**src/rtl/mem_access_ctrl_pkg.sv**
```systemverilog
// Shared definitions for the load/store sequencer: funct3 encodings,
// FSM state encoding and the access-legality rule.
package mem_access_ctrl_pkg;

  // RISC-V load/store width encodings (funct3)
  localparam logic [2:0] F3_B  = 3'b000;
  localparam logic [2:0] F3_H  = 3'b001;
  localparam logic [2:0] F3_W  = 3'b010;
  localparam logic [2:0] F3_BU = 3'b100;
  localparam logic [2:0] F3_HU = 3'b101;

  // Selects the byte offset inside a 32-bit word
  localparam logic [1:0] WORD_OFS_MASK = 2'b11;

  typedef enum logic [1:0] {
    IDLE  = 2'd0,
    READ  = 2'd1,
    WRITE = 2'd2,
    DONE  = 2'd3
  } state_t;

  // True when the width/offset combination cannot be served: misaligned
  // halfword/word, reserved load encodings, or unsigned encodings on a store.
  function automatic logic access_err(input logic       is_store,
                                      input logic [2:0] f3,
                                      input logic [1:0] k);
    logic bad;
    bad = 1'b0;
    case (f3)
      F3_B:    bad = 1'b0;
      F3_H:    bad = k[0];
      F3_W:    bad = (k != 2'b00);
      F3_BU:   bad = is_store;
      F3_HU:   bad = is_store | k[0];
      default: bad = 1'b1;
    endcase
    return bad;
  endfunction

endpackage

```
**src/rtl/mem_lane_align.sv**
```systemverilog
// Byte/halfword lane logic between a full memory word and the datapath.
// Memory byte order is big-endian within the word: byte offset 0 is the MSB.
module mem_lane_align
  import mem_access_ctrl_pkg::*;
#(
  parameter int N = 32
) (
  input  logic [N-1:0] i_word,
  input  logic [1:0]   i_k,
  input  logic [2:0]   i_funct3,
  input  logic [N-1:0] i_wdata,
  output logic [N-1:0] o_load,
  output logic [N-1:0] o_store
);

  logic [7:0]  w_byte;
  logic [15:0] w_half;

  // Pick the addressed lane and extend it to a load result
  always_comb begin
    // NOTE: every combinational output gets a default first so no path leaves it unassigned (no latch).
    w_byte = i_word[N-1 -: 8];
    w_half = i_word[N-1 -: 16];
    o_load = '0;
    case (i_k)
      2'd0: w_byte = i_word[N-1  -: 8];
      2'd1: w_byte = i_word[N-9  -: 8];
      2'd2: w_byte = i_word[N-17 -: 8];
      2'd3: w_byte = i_word[N-25 -: 8];
    endcase
    if (i_k[1]) w_half = i_word[N-17 -: 16];
    case (i_funct3)
      F3_B:    o_load = {{(N-8){w_byte[7]}}, w_byte};
      F3_BU:   o_load = {{(N-8){1'b0}}, w_byte};
      F3_H:    o_load = {{(N-16){w_half[15]}}, w_half};
      F3_HU:   o_load = {{(N-16){1'b0}}, w_half};
      F3_W:    o_load = i_word;
      default: o_load = '0;
    endcase
  end

  // Merge store data into the word read back from memory
  always_comb begin
    o_store = i_word;
    case (i_funct3)
      F3_B: begin
        case (i_k)
          2'd0: o_store[N-1  -: 8] = i_wdata[7:0];
          2'd1: o_store[N-9  -: 8] = i_wdata[7:0];
          2'd2: o_store[N-17 -: 8] = i_wdata[7:0];
          2'd3: o_store[N-25 -: 8] = i_wdata[7:0];
        endcase
      end
      F3_H: begin
        if (i_k[1]) o_store[N-17 -: 16] = i_wdata[15:0];
        else        o_store[N-1  -: 16] = i_wdata[15:0];
      end
      default: o_store = i_wdata;
    endcase
  end

endmodule

```
**src/rtl/mem_access_ctrl.sv**
```systemverilog
// Load/store sequencer in front of a word-only memory. Sub-word stores are
// done as read-modify-write; illegal accesses complete with err and no write.
module mem_access_ctrl
  import mem_access_ctrl_pkg::*;
#(
  parameter int N = 32,
  parameter int M = 7
) (
  input  logic         CLK,
  input  logic         RST,
  input  logic         req,
  input  logic         we,
  input  logic [2:0]   funct3,
  input  logic [N-1:0] addr,
  input  logic [N-1:0] wdata,
  output logic         ready,
  output logic         done,
  output logic         err,
  output logic [N-1:0] rdata,
  output logic         mem_we,
  output logic [N-1:0] mem_a,
  output logic [N-1:0] mem_wd,
  input  logic [N-1:0] mem_rd
);

  state_t       r_state;
  state_t       w_next_state;

  logic         r_we;
  logic [2:0]   r_funct3;
  logic [1:0]   r_k;
  logic [N-1:0] r_wdata;
  logic [N-1:0] r_mem_a;
  logic [N-1:0] r_mem_wd;
  logic [N-1:0] r_rdata;
  logic         r_err;

  logic [1:0]   w_k;
  logic [N-1:0] w_word_a;
  logic         w_out_of_range;
  logic         w_reject;
  logic         w_is_sw;
  logic [N-1:0] w_load_val;
  logic [N-1:0] w_store_word;

  assign w_k            = addr[1:0] & WORD_OFS_MASK;
  assign w_word_a       = {addr[N-1:2], 2'b00};
  assign w_out_of_range = |w_word_a[N-1:M];
  assign w_reject       = access_err(we, funct3, w_k) | w_out_of_range;
  assign w_is_sw        = we & (funct3 == F3_W);

  // Lane logic sees the word arriving during READ, so both the load result
  // and the merged store word are ready at the edge that closes READ.
  mem_lane_align #(.N(N)) u_lane (
    .i_word   (mem_rd),
    .i_k      (r_k),
    .i_funct3 (r_funct3),
    .i_wdata  (r_wdata),
    .o_load   (w_load_val),
    .o_store  (w_store_word)
  );

  // State register; reset wins over any request
  always_ff @(posedge CLK) begin
    // NOTE: sequential state uses non-blocking assignments so every flop samples pre-edge values.
    if (RST) r_state <= IDLE;
    else     r_state <= w_next_state;
  end

  // Next-state decode
  always_comb begin
    w_next_state = r_state;
    case (r_state)
      IDLE: begin
        if (req) begin
          if (w_reject)     w_next_state = DONE;
          else if (w_is_sw) w_next_state = WRITE;
          else              w_next_state = READ;
        end
      end
      READ:    w_next_state = r_we ? WRITE : DONE;
      WRITE:   w_next_state = DONE;
      DONE:    w_next_state = IDLE;
      default: w_next_state = IDLE;
    endcase
  end

  // Outputs decoded from state and registers only
  always_comb begin
    ready  = (r_state == IDLE);
    done   = (r_state == DONE);
    err    = (r_state == DONE) & r_err;
    mem_we = (r_state == WRITE);
    rdata  = r_rdata;
    mem_a  = r_mem_a;
    mem_wd = r_mem_wd;
  end

  // Request latch, read capture and result registers
  always_ff @(posedge CLK) begin
    if (RST) begin
      r_we     <= 1'b0;
      r_funct3 <= '0;
      r_k      <= '0;
      r_wdata  <= '0;
      r_mem_a  <= '0;
      r_mem_wd <= '0;
      r_rdata  <= '0;
      r_err    <= 1'b0;
    end else begin
      case (r_state)
        IDLE: begin
          if (req) begin
            r_we     <= we;
            r_funct3 <= funct3;
            r_k      <= w_k;
            r_wdata  <= wdata;
            r_mem_a  <= w_word_a;
            r_err    <= w_reject;
            // A full-word store goes straight to WRITE with the raw data
            r_mem_wd <= wdata;
          end
        end
        READ: begin
          if (r_we) r_mem_wd <= w_store_word;
          else      r_rdata  <= w_load_val;
        end
        DONE: begin
          r_rdata <= '0;
          r_err   <= 1'b0;
        end
        default: ;
      endcase
    end
  end

endmodule

```
**config.mk**
```make
export PLATFORM = asap7
export DESIGN_NAME = mem_access_ctrl
export DESIGN_NICKNAME = d
export VERILOG_FILES = /design/src/rtl/mem_access_ctrl_pkg.sv /design/src/rtl/mem_lane_align.sv /design/src/rtl/mem_access_ctrl.sv
export SDC_FILE = /design/constraint.sdc
export NUM_CORES = 1
export LEC_CHECK = 0
export ABC_AREA = 1
export BUFFER_PORTS_ARGS = -buffer_cell BUFx2_ASAP7_75t_R
export CAP_MARGIN = 10
export CELL_PAD_IN_SITES_DETAIL_PLACEMENT = 1
export CELL_PAD_IN_SITES_GLOBAL_PLACEMENT = 2
export CORE_UTILIZATION = 31
export CORNER = TC
export DETAILED_ROUTE_END_ITERATION = 8
export HOLD_SLACK_MARGIN = 10.0
export PLACE_DENSITY_LB_ADDON = 0.1
export SKIP_LAST_GASP = 1
export SYNTH_ARGS = -nofsm -noshare
export SYNTH_HDL_FRONTEND = slang
export SYNTH_SLANG_ARGS = --single-unit
```
**constraint.sdc**
```tcl
# times in ps, capacitances in fF
create_clock -name CLK -period 250 [get_ports CLK]
set_input_delay 50 -clock CLK [delete_from_list [all_inputs] [get_ports CLK]]
set_output_delay 50 -clock CLK [all_outputs]
set_load 5 [all_outputs]
```
# Word level (Yosys, flattened, before mapping)

Cells that the tools add are included.

Register bits after elaboration: 135
Input bits: 103
Output and inout port bits: 100
Word-level logic and storage cells: 66

Equality and inequality tests: 17
Mux-type cells: 23
Bitwise gates (word level): 4
Reductions and logical operators: 13

Operators by type and width:

| operator             | count |
|---|---|
| $pmux W32 S2         | 3 |
| $pmux W32 S5         | 1 |
| $mux W32             | 3 |
| $mux W16             | 3 |
| $mux W8              | 4 |
| $pmux W8 S4          | 1 |
| $reduce_or A25 Y1    | 1 |
| $eq A3 B3 Y1 const B | 4 |
| $eq A2 B2 Y1 const B | 4 |
| $pmux W2 S4          | 1 |
| $reduce_bool A2 Y1   | 4 |
| $eq A3 B1 Y1 const B | 2 |
| $eq A3 B2 Y1 const B | 2 |
| $logic_not A3 Y1     | 2 |
| $mux W2              | 3 |
| $ne A2 B2 Y1 const B | 3 |
| $reduce_and A2 Y1    | 3 |
| $pmux W1 S5          | 1 |
| $eq A2 B1 Y1 const B | 2 |
| $logic_not A2 Y1     | 2 |
| $reduce_and A3 Y1    | 1 |
| $and A1 B1 Y1        | 2 |
| $mux W1              | 2 |
| $or A1 B1 Y1         | 2 |
| $pmux W1 S2          | 1 |

# Logic depth before layout (Yosys ltp)

Gate-level depths: netlist (run 1).

Depth after elaboration: 6
Mapped depth: 10
Gate-level depth less buffers: 7

# Modules after synthesis

Synthesis (run 1) repeated with hierarchy kept, for this count alone.

Cell total of the unflattened synthesis: 1206
Area, all modules: 138.845 um2

By module, submodules not included:

| module          | times used | cells an instance | area an instance (um2) | seq. area each (um2) |
|---|---|---|---|---|
| mem_access_ctrl | 1          | 720               | 91.081                 | 39.366 |
| mem_lane_align  | 1          | 486               | 47.764                 | 0.000 |

# Worst setup path before layout (run 1)

OpenSTA, ideal clock, no wires.

Path kind: register to register
Start point: register r_funct3[1]
End point: register r_rdata[12], in the netlist rdata[12]
Library setup time: 21.5 ps
Arrival time: 247.8 ps
Required time: 228.5 ps
Slack: -19.3 ps
Stages on the path, launching flop included: 9
Buffers on the path: 2
Clock period less this slack: 269.3 ps
Cell sequence: DFFHQNx1 > INVx2 > AND3x1 > BUFx2 > INVx2 > BUFx3 > OAI22x1 > OAI21x1 > AOI21x1

Word-level cells in the longest chain between the ends: 4
Elaborated cells on any way between the ends: 8
Classes of those cells: eq/ne (4); mux (3); reduce/logical (1)

RTL lines:

| item                                       | RTL line               | RTL |
|---|---|---|
| from (decl)                                | mem_access_ctrl.sv:30  | `logic [2:0] r_funct3;` |
| from (signal assigned)                     | mem_access_ctrl.sv:115 | `r_funct3 <= funct3;` |
| $eq A3 B2 Y1, or another cell as far along | mem_lane_align.sv:32   | `case (i_funct3)` |
| $pmux W32 S5 *                             | mem_lane_align.sv:32   |  |
| $mux W32 *                                 | mem_access_ctrl.sv:125 | `if (r_we) r_mem_wd <= w_store_word;` |
| $pmux W32 S2 *                             | mem_access_ctrl.sv:111 | `case (r_state)` |
| to (signal assigned)                       | mem_access_ctrl.sv:126 | `else r_rdata <= w_load_val;` |
| to (decl)                                  | mem_access_ctrl.sv:35  | `logic [N-1:0] r_rdata;` |

Mark *: on every way between the ends. The rest lies on a longest branch, timed or not. The select of a mux whose other input is x is not followed.
A chain may end at the register's enable or synchronous reset.

# Worst setup path after layout (run 1)

Start point: register r_state[0]
End point: output port err

Word-level cells in the longest chain between the ends: 2

RTL lines:

| item                   | RTL line              | RTL |
|---|---|---|
| from (decl)            | mem_access_ctrl.sv:26 | `state_t r_state;` |
| from (signal assigned) | mem_access_ctrl.sv:67 | `else r_state <= w_next_state;` |
| $eq A2 B2 Y1           | mem_access_ctrl.sv:92 | `err = (r_state == DONE) & r_err;` |
| $and A1 B1 Y1          | mem_access_ctrl.sv:92 |  |
| to (decl)              | mem_access_ctrl.sv:18 | `output logic err,` |

Every way passes these cells.

==> flow_summary.ini, run 1 <==
[cts]
clk_latency_ps = 89
clk_pin_slew_worst_paths_ps = 17
cts_root_buffer = BUFx4
cts_tree = built
cts_sinks = 135
numCtsBuffers = 17
cts_htree_levels = 4
clock_path_buffers = 2

[logic_synthesis]
netlist_area_um2 = 124
synth_simple_gate_area_frac = 0.176
yosys_warnings = 1
synth.largest_area_cell = DFFHQNx1
synth-xor-area-share = 0
synth_adder_area_share = 0
synth_top_area_frac = 0.318
ys.flop_type = DFFHQNx1
synth_compound_area_frac = 0.399
synth_cell_types = 32
synth_area_leaders = DFFHQNx1, OA21x2, AOI21x1
synth_cells = 1066
async_reset_ff_frac = 0
synth_comb_area_leader = compound AO/OA/AOI/OAI gates
synth.yosys.seq_area_share = 0.318
avgSynthCellArea_um2 = 0.116
ys_ff_latch = 135

[floorplanning]
num_io_pins = 203
core_um2 = 393
rows = 73
start_util = 0.315
dieArea_um2 = 484
die_w_um = 22.0
die_h_um = 22.0

[power_and_ir_drop]
powerDensity_nw_per_um2 = 14600
vdd_drop_max_uv = 4480
leakage_nw = 160
p_total_w = 0.00246

[timing]
rsz0062_at_grt = yes
setup_viol = 60
slew_headroom = 0.708
max_freq_ghz = 3.55
fin_tns_setup_ps = -487
period_share = 1.13
fin_ws_ps = -32.0
hold_viol = 0
skew_ps = 6.55
tightest_slew_ps = 93.5
finalWorstPathRequiredPeriod_ps = 282
maxSlewViolCount = 0

[placed_design]
io_buffers = 200
placed_cell_area_um2 = 147
gp_congestion = 0.572
dp_hpwl_um = 3130

[setup_path]
arrival_ps = 232
crit_fanout = 4
critPathLaunchType = register
critPathKind = register to primary output
critPathRequiredTime_ps = 200
cp-end-kind = primary output

[detailed_routing]
drt-initial-drc-count = 163
drt_drc_violations_left = 0
drt_first_pass_iters = 4
ant_nets = 0
via_per_inst = 6.78
avgRoutedWirePerCell_um = 2.58
routedLengthm2_um = 1820
routed_wl_um = 4160
via_count = 10900
wl_m3_um = 1950
m4WireLength_um = 278

[global_routing]
track_usage = 0.105
overflow = 0
grt_pass1_wl_um = 6190
grt_pass1_vias = 10600
grt_max_degree = 54

[final_layout]
drive_above_1_share = 0.472
n_antenna_cell = 0
fillers = 2684
utilization = 0.428
fin_nets = 1557
area_growth_pct = 35.7
fin_area_um2 = 168

[hold_path]
hold_path.class = primary input to register

[outcome]
violations = negative setup slack
status = complete, but fails checks

[flow_run]
drv_cap = 0
[cells in the mapped netlist (2+ instances only)]
cell,count
INVx2,3
AOI211x1,15
OR4x1,3
OA21x2,117
AND2x2,34
NAND2x2,2
OAI21x1,86
AO22x1,2
AND3x1,15
NAND3x1,2
AOI22x1,3
INVx1,143
OA211x2,19
AOI21x1,87
DFFHQNx1,135
NOR2x1,72
OR3x1,11
BUFx3,8
BUFx6f,2
NAND2x1,102
OAI22x1,15
BUFx2,71
AO21x1,110
[sequential cells by signal, indices dropped and copies added (netlist names)]
name,cells
mem_a,30
r_k,2
r_funct3,3
mem_wd,32
r_we,1
r_wdata,32
r_err,1
r_state,2
rdata,32
[where the power goes]
part | total [W] | internal [W] | switching (W)
sequential | 0.000776 | 0.000740 | 0.0000355
clock | 0.000748 | 0.000477 | 0.000271
combinational | 0.000934 | 0.000407 | 0.000527
[path summary, 6_finish.rpt]
| check | from | end | slack (ps) | cells past startpoint |
|---|---|---|---|---|
| worst max-delay path | r_state[0] | err | -32 | 4 |
| worst min-delay path | mem_rd[24] | rdata[24] | 16 | 4 |
| worst max register to register | r_state[1] | mem_wd[8] | -15 | 10 |
| worst min register to register | r_wdata[25] | r_wdata[25] | 55 | 1 |
[worst max-delay path, stage by stage (launching register included)]
cell and delay, ps:
DFFHQNx1 64, BUFx3 29, NOR2x2 13, AND2x4 20
BUFx6f 18
[placed cells by master (no fill, tap or decap), types with 6 or more instances in the layout]
master / Yosys / routed
BUFx2: 71 / 332
INVx1: 143 / 136
DFFHQNx1: 135 / 134
OA21x2: 117 / 117
AO21x1: 110 / 109
NAND2x1: 102 / 87
AOI21x1: 87 / 87
OAI21x1: 86 / 86
NOR2x1: 72 / 69
BUFx3: 8 / 67
BUFx6f: 2 / 43
AND2x2: 34 / 32
OA211x2: 19 / 19
BUFx10: 0 / 19
NAND2x2: 2 / 17
AOI211x1: 15 / 15
OAI22x1: 15 / 15
AND3x1: 15 / 14
OR3x1: 11 / 10
BUFx12f: 1 / 9
BUFx4f: 0 / 7
INVx2: 3 / 6
[per-stage QoR]
stage	worst slack (ps)	std cells	hold slack, ps
2_1_floorplan	-12.8	1067	53.4
3_3_place_gp	-8.55	1424	54.7
3_5_place_dp	-13.4	1424	55.3
4_1_cts	-37.0	1606	10.5
5_1_grt	-43.7	1613	10.6
6_report	-32.0	1613	16.1
[per-layer routing]
layer  vias up  GRT usage  part of all wire
M4         118     0.0313             0.067
M5           0     0.0246             0.027
M1        4297          -                 -
M6           0          0                 0
M7           -          0                 0
M3         441      0.207              0.47
M2        6077      0.249              0.44
[cells by family (layout without fill, tap and decap cells)]
logic type      after synthesis  in the layout
other cells                   1              2
buf+inv                     231            631
compound gates              454            454
simple gates                245            245
flops                       135            135
[final cells by class]
class	count	area [um^2]	share of cell area
Tie cell	2	0.0875	0.000520
Tap cell	146	4.26	0.0253
Clock buffer	30	5.80	0.0345
Clock inverter	2	0.175	0.00104
Timing Repair Buffer	451	39.0	0.232
Multi-Input combinational cell	699	72.6	0.432
Inverter	147	6.74	0.0401
Sequential cell	135	39.4	0.234
Timing Repair inverter	1	0.0729	0.000434
[timing repair]
| action | CTS | global route |
|---|---|---|
| setup buffers | 14 | 3 |
| hold endpoints to repair | 102 | 3 |
| setup endpoints to repair | 60 | 126 |
| gates resized for setup | 63 | 23 |
| hold buffers | 134 | 3 |
| gates cloned | 4 | 2 |
| pin swaps | 46 | 16 |
No activity file was read; power rests on OpenSTA's default activity.
==> inputs of run 2 (changes only) <==
REMOVE_ABC_BUFFERS = 1   (was default)
==> run 2 against run 1 <==
  * The flow still finishes with violations (negative setup slack)
  * Combinational power grew 9%
  * Sequential power is essentially flat
  * Setup slack lost 5.1 ps
  * Maximum frequency shrank 1.8%
  * Worst hold slack lost 2.0 ps
  * Count of clock-buffer cells in the layout shrank 3
  * Global-route usage shrank 0.31 points
  * Highest routed layer unchanged
==> flow_summary.ini, run 2 (synthesized netlist as in run 1, its figures left out) <==
[power_and_ir_drop]
p_clk_frac = 0.254
p_comb_frac = 0.424
leakage_nw = 174
p_total_w = 0.00241
powerDensity_nw_per_um2 = 13800
p_seq_frac = 0.322
internal_power_w = 0.00157
p_sw_w = 0.000842
switching_share = 0.349
vdd_drop_max_uv = 4890

[global_routing]
grt_pass1_wl_um = 6030
overflow = 0
grt_pass1_vias = 10500
grt_max_degree = 89
track_usage = 0.102

[detailed_routing]
drt_first_pass_iters = 3
drt-initial-drc-count = 123
via_per_inst = 6.86
routed_wl_um = 4390
wl_m3_um = 2150
ant_nets = 0
drt_drc_violations_left = 0
via_count = 11300
m4WireLength_um = 334
avgRoutedWirePerCell_um = 2.67
routedLengthm2_um = 1790

[timing]
skew_ps = 4.90
hold_slack_ps = 14.2
rsz0062_at_grt = yes
hold_viol = 0
tightest_slew_ps = 97.1
finalWorstPathRequiredPeriod_ps = 287
max_freq_ghz = 3.48
slew_headroom = 0.697
setup_viol = 137
maxSlewViolCount = 0
fin_ws_ps = -37.1
period_share = 1.15

[setup_path]
reg2reg_depth = 10
critPathKind = register to register
cpPeakStageDelay_ps = 66
cp-startpoint = r_state[0]
cpMostUsedCell = BUFx6f
critPathRequiredTime_ps = 320
timing.rr.start = r_state[0]
crit_chain = BUFx3 > BUFx6f > AND3x4 > INVx4 > NAND2x2 > INVx3 > BUFx6f > BUFx12f > AO21x1 > AOI21x1
cp-end-kind = register
reg2reg_slack_ps = -37
rr_endpoint = mem_wd[30]
setup.worst_path.end = mem_wd[30]
critPathLaunchType = register
arrival_ps = 357
crit_fanout = 5
critPathTopFamily = buffers and inverters
crit_cells = 10
crit_path_top_delay_cell = DFFHQNx1
path_buf_inv = 6

[floorplanning]
core_um2 = 393
num_io_pins = 203
start_util = 0.315
dieArea_um2 = 484
die_w_um = 22.0
rows = 73
die_h_um = 22.0

[placed_design]
gp_congestion = 0.561
dp_hpwl_um = 2890
pre_cts_ws_ps = -8.82
io_buffers = 200

[cts]
clock_path_buffers = 2
cts_tree = built
numCtsBuffers = 17
clk_latency_ps = 86
cts_root_buffer = BUFx4
clk_pin_slew_worst_paths_ps = 15
cts_sinks = 135
cts_htree_levels = 4

[final_layout]
final_cell_mix = BUFx2, INVx1, DFFHQNx1
utilization = 0.446
drive_above_1_share = 0.485
fillers = 2679
n_antenna_cell = 0
final_common_cell = BUFx2
fin_nets = 1595
area_growth_pct = 41.3

[flow_run]
drv_cap = 0

[outcome]
violations = negative setup slack
status = complete, but fails checks

[hold_path]
hold_path.class = primary input to register
-- run 2: cell type report --
type	count	area (um^2)	area share
clock buffers	27	4.49	0.0256
clock inverters	2	0.146	0.000833
inverters	147	6.68	0.0381
multi-input cells	699	72.7	0.415
flip-flops and latches	135	39.4	0.225
well taps	146	4.26	0.0243
tie cells	2	0.0875	0.000500
repair buffers	490	47.4	0.271
-- run 2: metrics by stage --
| stage | cell area (um^2) | setup TNS, ps | cells |
|---|---|---|---|
| 2_1_floorplan | 117 | -34605 | 983 |
| 3_3_place_gp | 145 | -50.8 | 1407 |
| 3_5_place_dp | 145 | -133 | 1407 |
| 4_1_cts | 164 | -1928 | 1600 |
| 5_1_grt | 175 | -3642 | 1648 |
| 6_report | 175 | -2834 | 1648 |
-- run 2: layer usage --
metal | GRT usage | share of wire
M4 | 0.0332 | 0.076
M7 | 0 | 0
M5 | 0.0244 | 0.027
M3 | 0.209 | 0.49
M6 | 0 | 0
M2 | 0.228 | 0.41
-- run 2: worst min-delay path by stage --
stage	from	end	slack [ps]	cells after the start
2_1_floorplan	RST	mem_wd[10]	45	1
3_3_place_gp	r_wdata[25]	r_wdata[25]	55	1
3_5_place_dp	r_wdata[25]	r_wdata[25]	56	1
4_1_cts	mem_rd[14]	rdata[14]	10	5
5_1_grt	wdata[20]	r_wdata[20]	10	3
6_report	mem_rd[14]	rdata[14]	14	5
-- run 2: worst reg2reg max path: stages, from the launching register on --
cell and delay (ps):
DFFHQNx1 66, BUFx3 28, BUFx6f 16, AND3x4 27, INVx4 10, NAND2x2 22, INVx3 18, BUFx6f 24
BUFx12f 20, AO21x1 29, AOI21x1 13
-- run 2: power by group through the flow --
| stage | registers, W | clock network, W | logic (W) |
|---|---|---|---|
| finish | 0.000778 | 0.000612 | 0.00102 |
| CTS | 0.000776 | 0.000622 | 0.000915 |
| floorplan | 0.000805 | 0 | 0.000564 |
| global placement | 0.000796 | 0 | 0.000824 |
| global route | 0.000780 | 0.000643 | 0.00107 |
| detailed placement | 0.000796 | 0 | 0.000825 |
-- run 2: repair_timing --
action                                  in CTS  in global routing
gates cloned                                 5                 24
hold buffers                               135                  5
pin swaps                                   10                 37
endpoints found under the setup margin      40                142
gates resized for setup                     45                110
endpoints found under the hold margin      103                  5
setup buffers                               24                 21
==> inputs of run 3 (changes only) <==
CORE_ASPECT_RATIO = 2   (was default)
==> run 3 against run 2 <==
  * The flow still finishes with violations (negative setup slack)
  * Clock power is 62% higher
  * Sequential cell count stayed put
  * Register-to-register slack better by 19 ps
  * Critical path type is now register to primary output
  * Critical endpoint is now err
  * Largest cell class unchanged
==> flow_summary.ini, run 3 (synthesized netlist as in run 1, its figures left out) <==
[outcome]
status = complete, but fails checks
violations = negative setup slack

[power_and_ir_drop]
vdd_drop_max_uv = 6820
p_total_w = 0.00266
leakage_nw = 155
powerDensity_nw_per_um2 = 16000

[global_routing]
grt_pass1_wl_um = 6000
grt_max_degree = 65
track_usage = 0.100
overflow = 0
grt_pass1_vias = 10400

[timing]
hold_viol = 0
tightest_slew_ps = 88.5
finalWorstPathRequiredPeriod_ps = 275
rsz0062_at_grt = yes
max_freq_ghz = 3.64
period_share = 1.10
fin_tns_setup_ps = -454
skew_ps = 6.20
maxSlewViolCount = 0
slew_headroom = 0.724
fin_ws_ps = -24.6
setup_viol = 47

[hold_path]
hold_path.class = primary input to register
worstHoldStart = req

[setup_path]
timing.rr.start = r_state[0]
critPathKind = register to primary output
arrival_ps = 225
cp-end-kind = primary output
critPathLaunchType = register
cp-startpoint = r_state[1]
critPathRequiredTime_ps = 200
crit_fanout = 4

[floorplanning]
core_um2 = 396
rows = 104
die_w_um = 16.1
dieArea_um2 = 488
start_util = 0.313
die_h_um = 30.3
num_io_pins = 203

[cts]
clock_path_buffers = 2
clk_latency_ps = 80
cts_sinks = 135
clk_pin_slew_worst_paths_ps = 13
numCtsBuffers = 17
cts_htree_levels = 4
cts_root_buffer = BUFx8
cts_tree = built

[detailed_routing]
drt-initial-drc-count = 97
drt_drc_violations_left = 0
routed_wl_um = 4040
drt_first_pass_iters = 2
avgRoutedWirePerCell_um = 2.48
routedLengthm2_um = 1460
ant_nets = 0
m4WireLength_um = 279
via_count = 10600
via_per_inst = 6.51
wl_m3_um = 2200

[final_layout]
n_antenna_cell = 0
drive_above_1_share = 0.442
utilization = 0.420
final_common_cell = BUFx2
area_growth_pct = 34.0
fillers = 2664
fin_nets = 1507
fin_area_um2 = 166
final_cell_mix = BUFx2, INVx1, DFFHQNx1

[placed_design]
pre_cts_ws_ps = -14.3
dp_hpwl_um = 2970
io_buffers = 200
gp_congestion = 0.562
placed_cell_area_um2 = 147

[flow_run]
drv_cap = 0
[run 3: area by class of cell]
class | instances | area (um^2) | area share
Inverter | 147 | 6.60 | 0.0398
Multi-Input combinational cell | 699 | 71.9 | 0.433
Clock buffer | 27 | 7.79 | 0.0469
Timing Repair Buffer | 402 | 33.8 | 0.203
Tie cell | 2 | 0.0875 | 0.000527
Tap cell | 208 | 6.07 | 0.0365
Sequential cell | 135 | 39.4 | 0.237
Clock inverter | 5 | 0.423 | 0.00255
[run 3: repair_timing]
action / in CTS / in global routing
setup buffers: 7 / 5
hold buffers: 102 / 1
endpoints found under the setup margin: 61 / 93
gates cloned: 4 / 1
resized for setup: 29 / 11
endpoints found under the hold margin: 94 / 1
pin swaps: 3 / 43
[run 3: routing by layer]
metal  global-route usage  vias to the layer above  share of wire
M7                      0                        -              0
M6                      0                        0              0
M5                 0.0249                        0          0.023
M4                 0.0333                       83          0.069
M3                  0.225                      422           0.54
M2                  0.199                     5873           0.36
M1                      -                     4197              -
[run 3: where the power goes]
part	total [W]	switching [W]	internal, W
registers	0.000777	0.0000336	0.000743
logic	0.000890	0.000514	0.000376
clock network	0.000991	0.000323	0.000668
[run 3: worst paths after layout]
path | endpoint | slack [ps] | cells after the start
setup / recovery | err | -25 | 4
hold / removal | r_state[1] | 14 | 4
hold reg to reg | r_wdata[25] | 55 | 1
setup reg to reg | mem_wd[30] | -18 | 8
[run 3: worst max-delay path: stages, from the launching register on]
cell and delay, ps:
DFFHQNx1 61, BUFx3 31, NOR2x2 13, AND2x4 20, BUFx6f 17
[run 3: per-stage QoR]
step                std cells  hold WS (ps)
finish                   1625          14.1
floorplan                 983          44.7
CTS                      1618          10.3
detailed placement       1473          55.0
global route             1625          10.2
global placement         1473          55.5
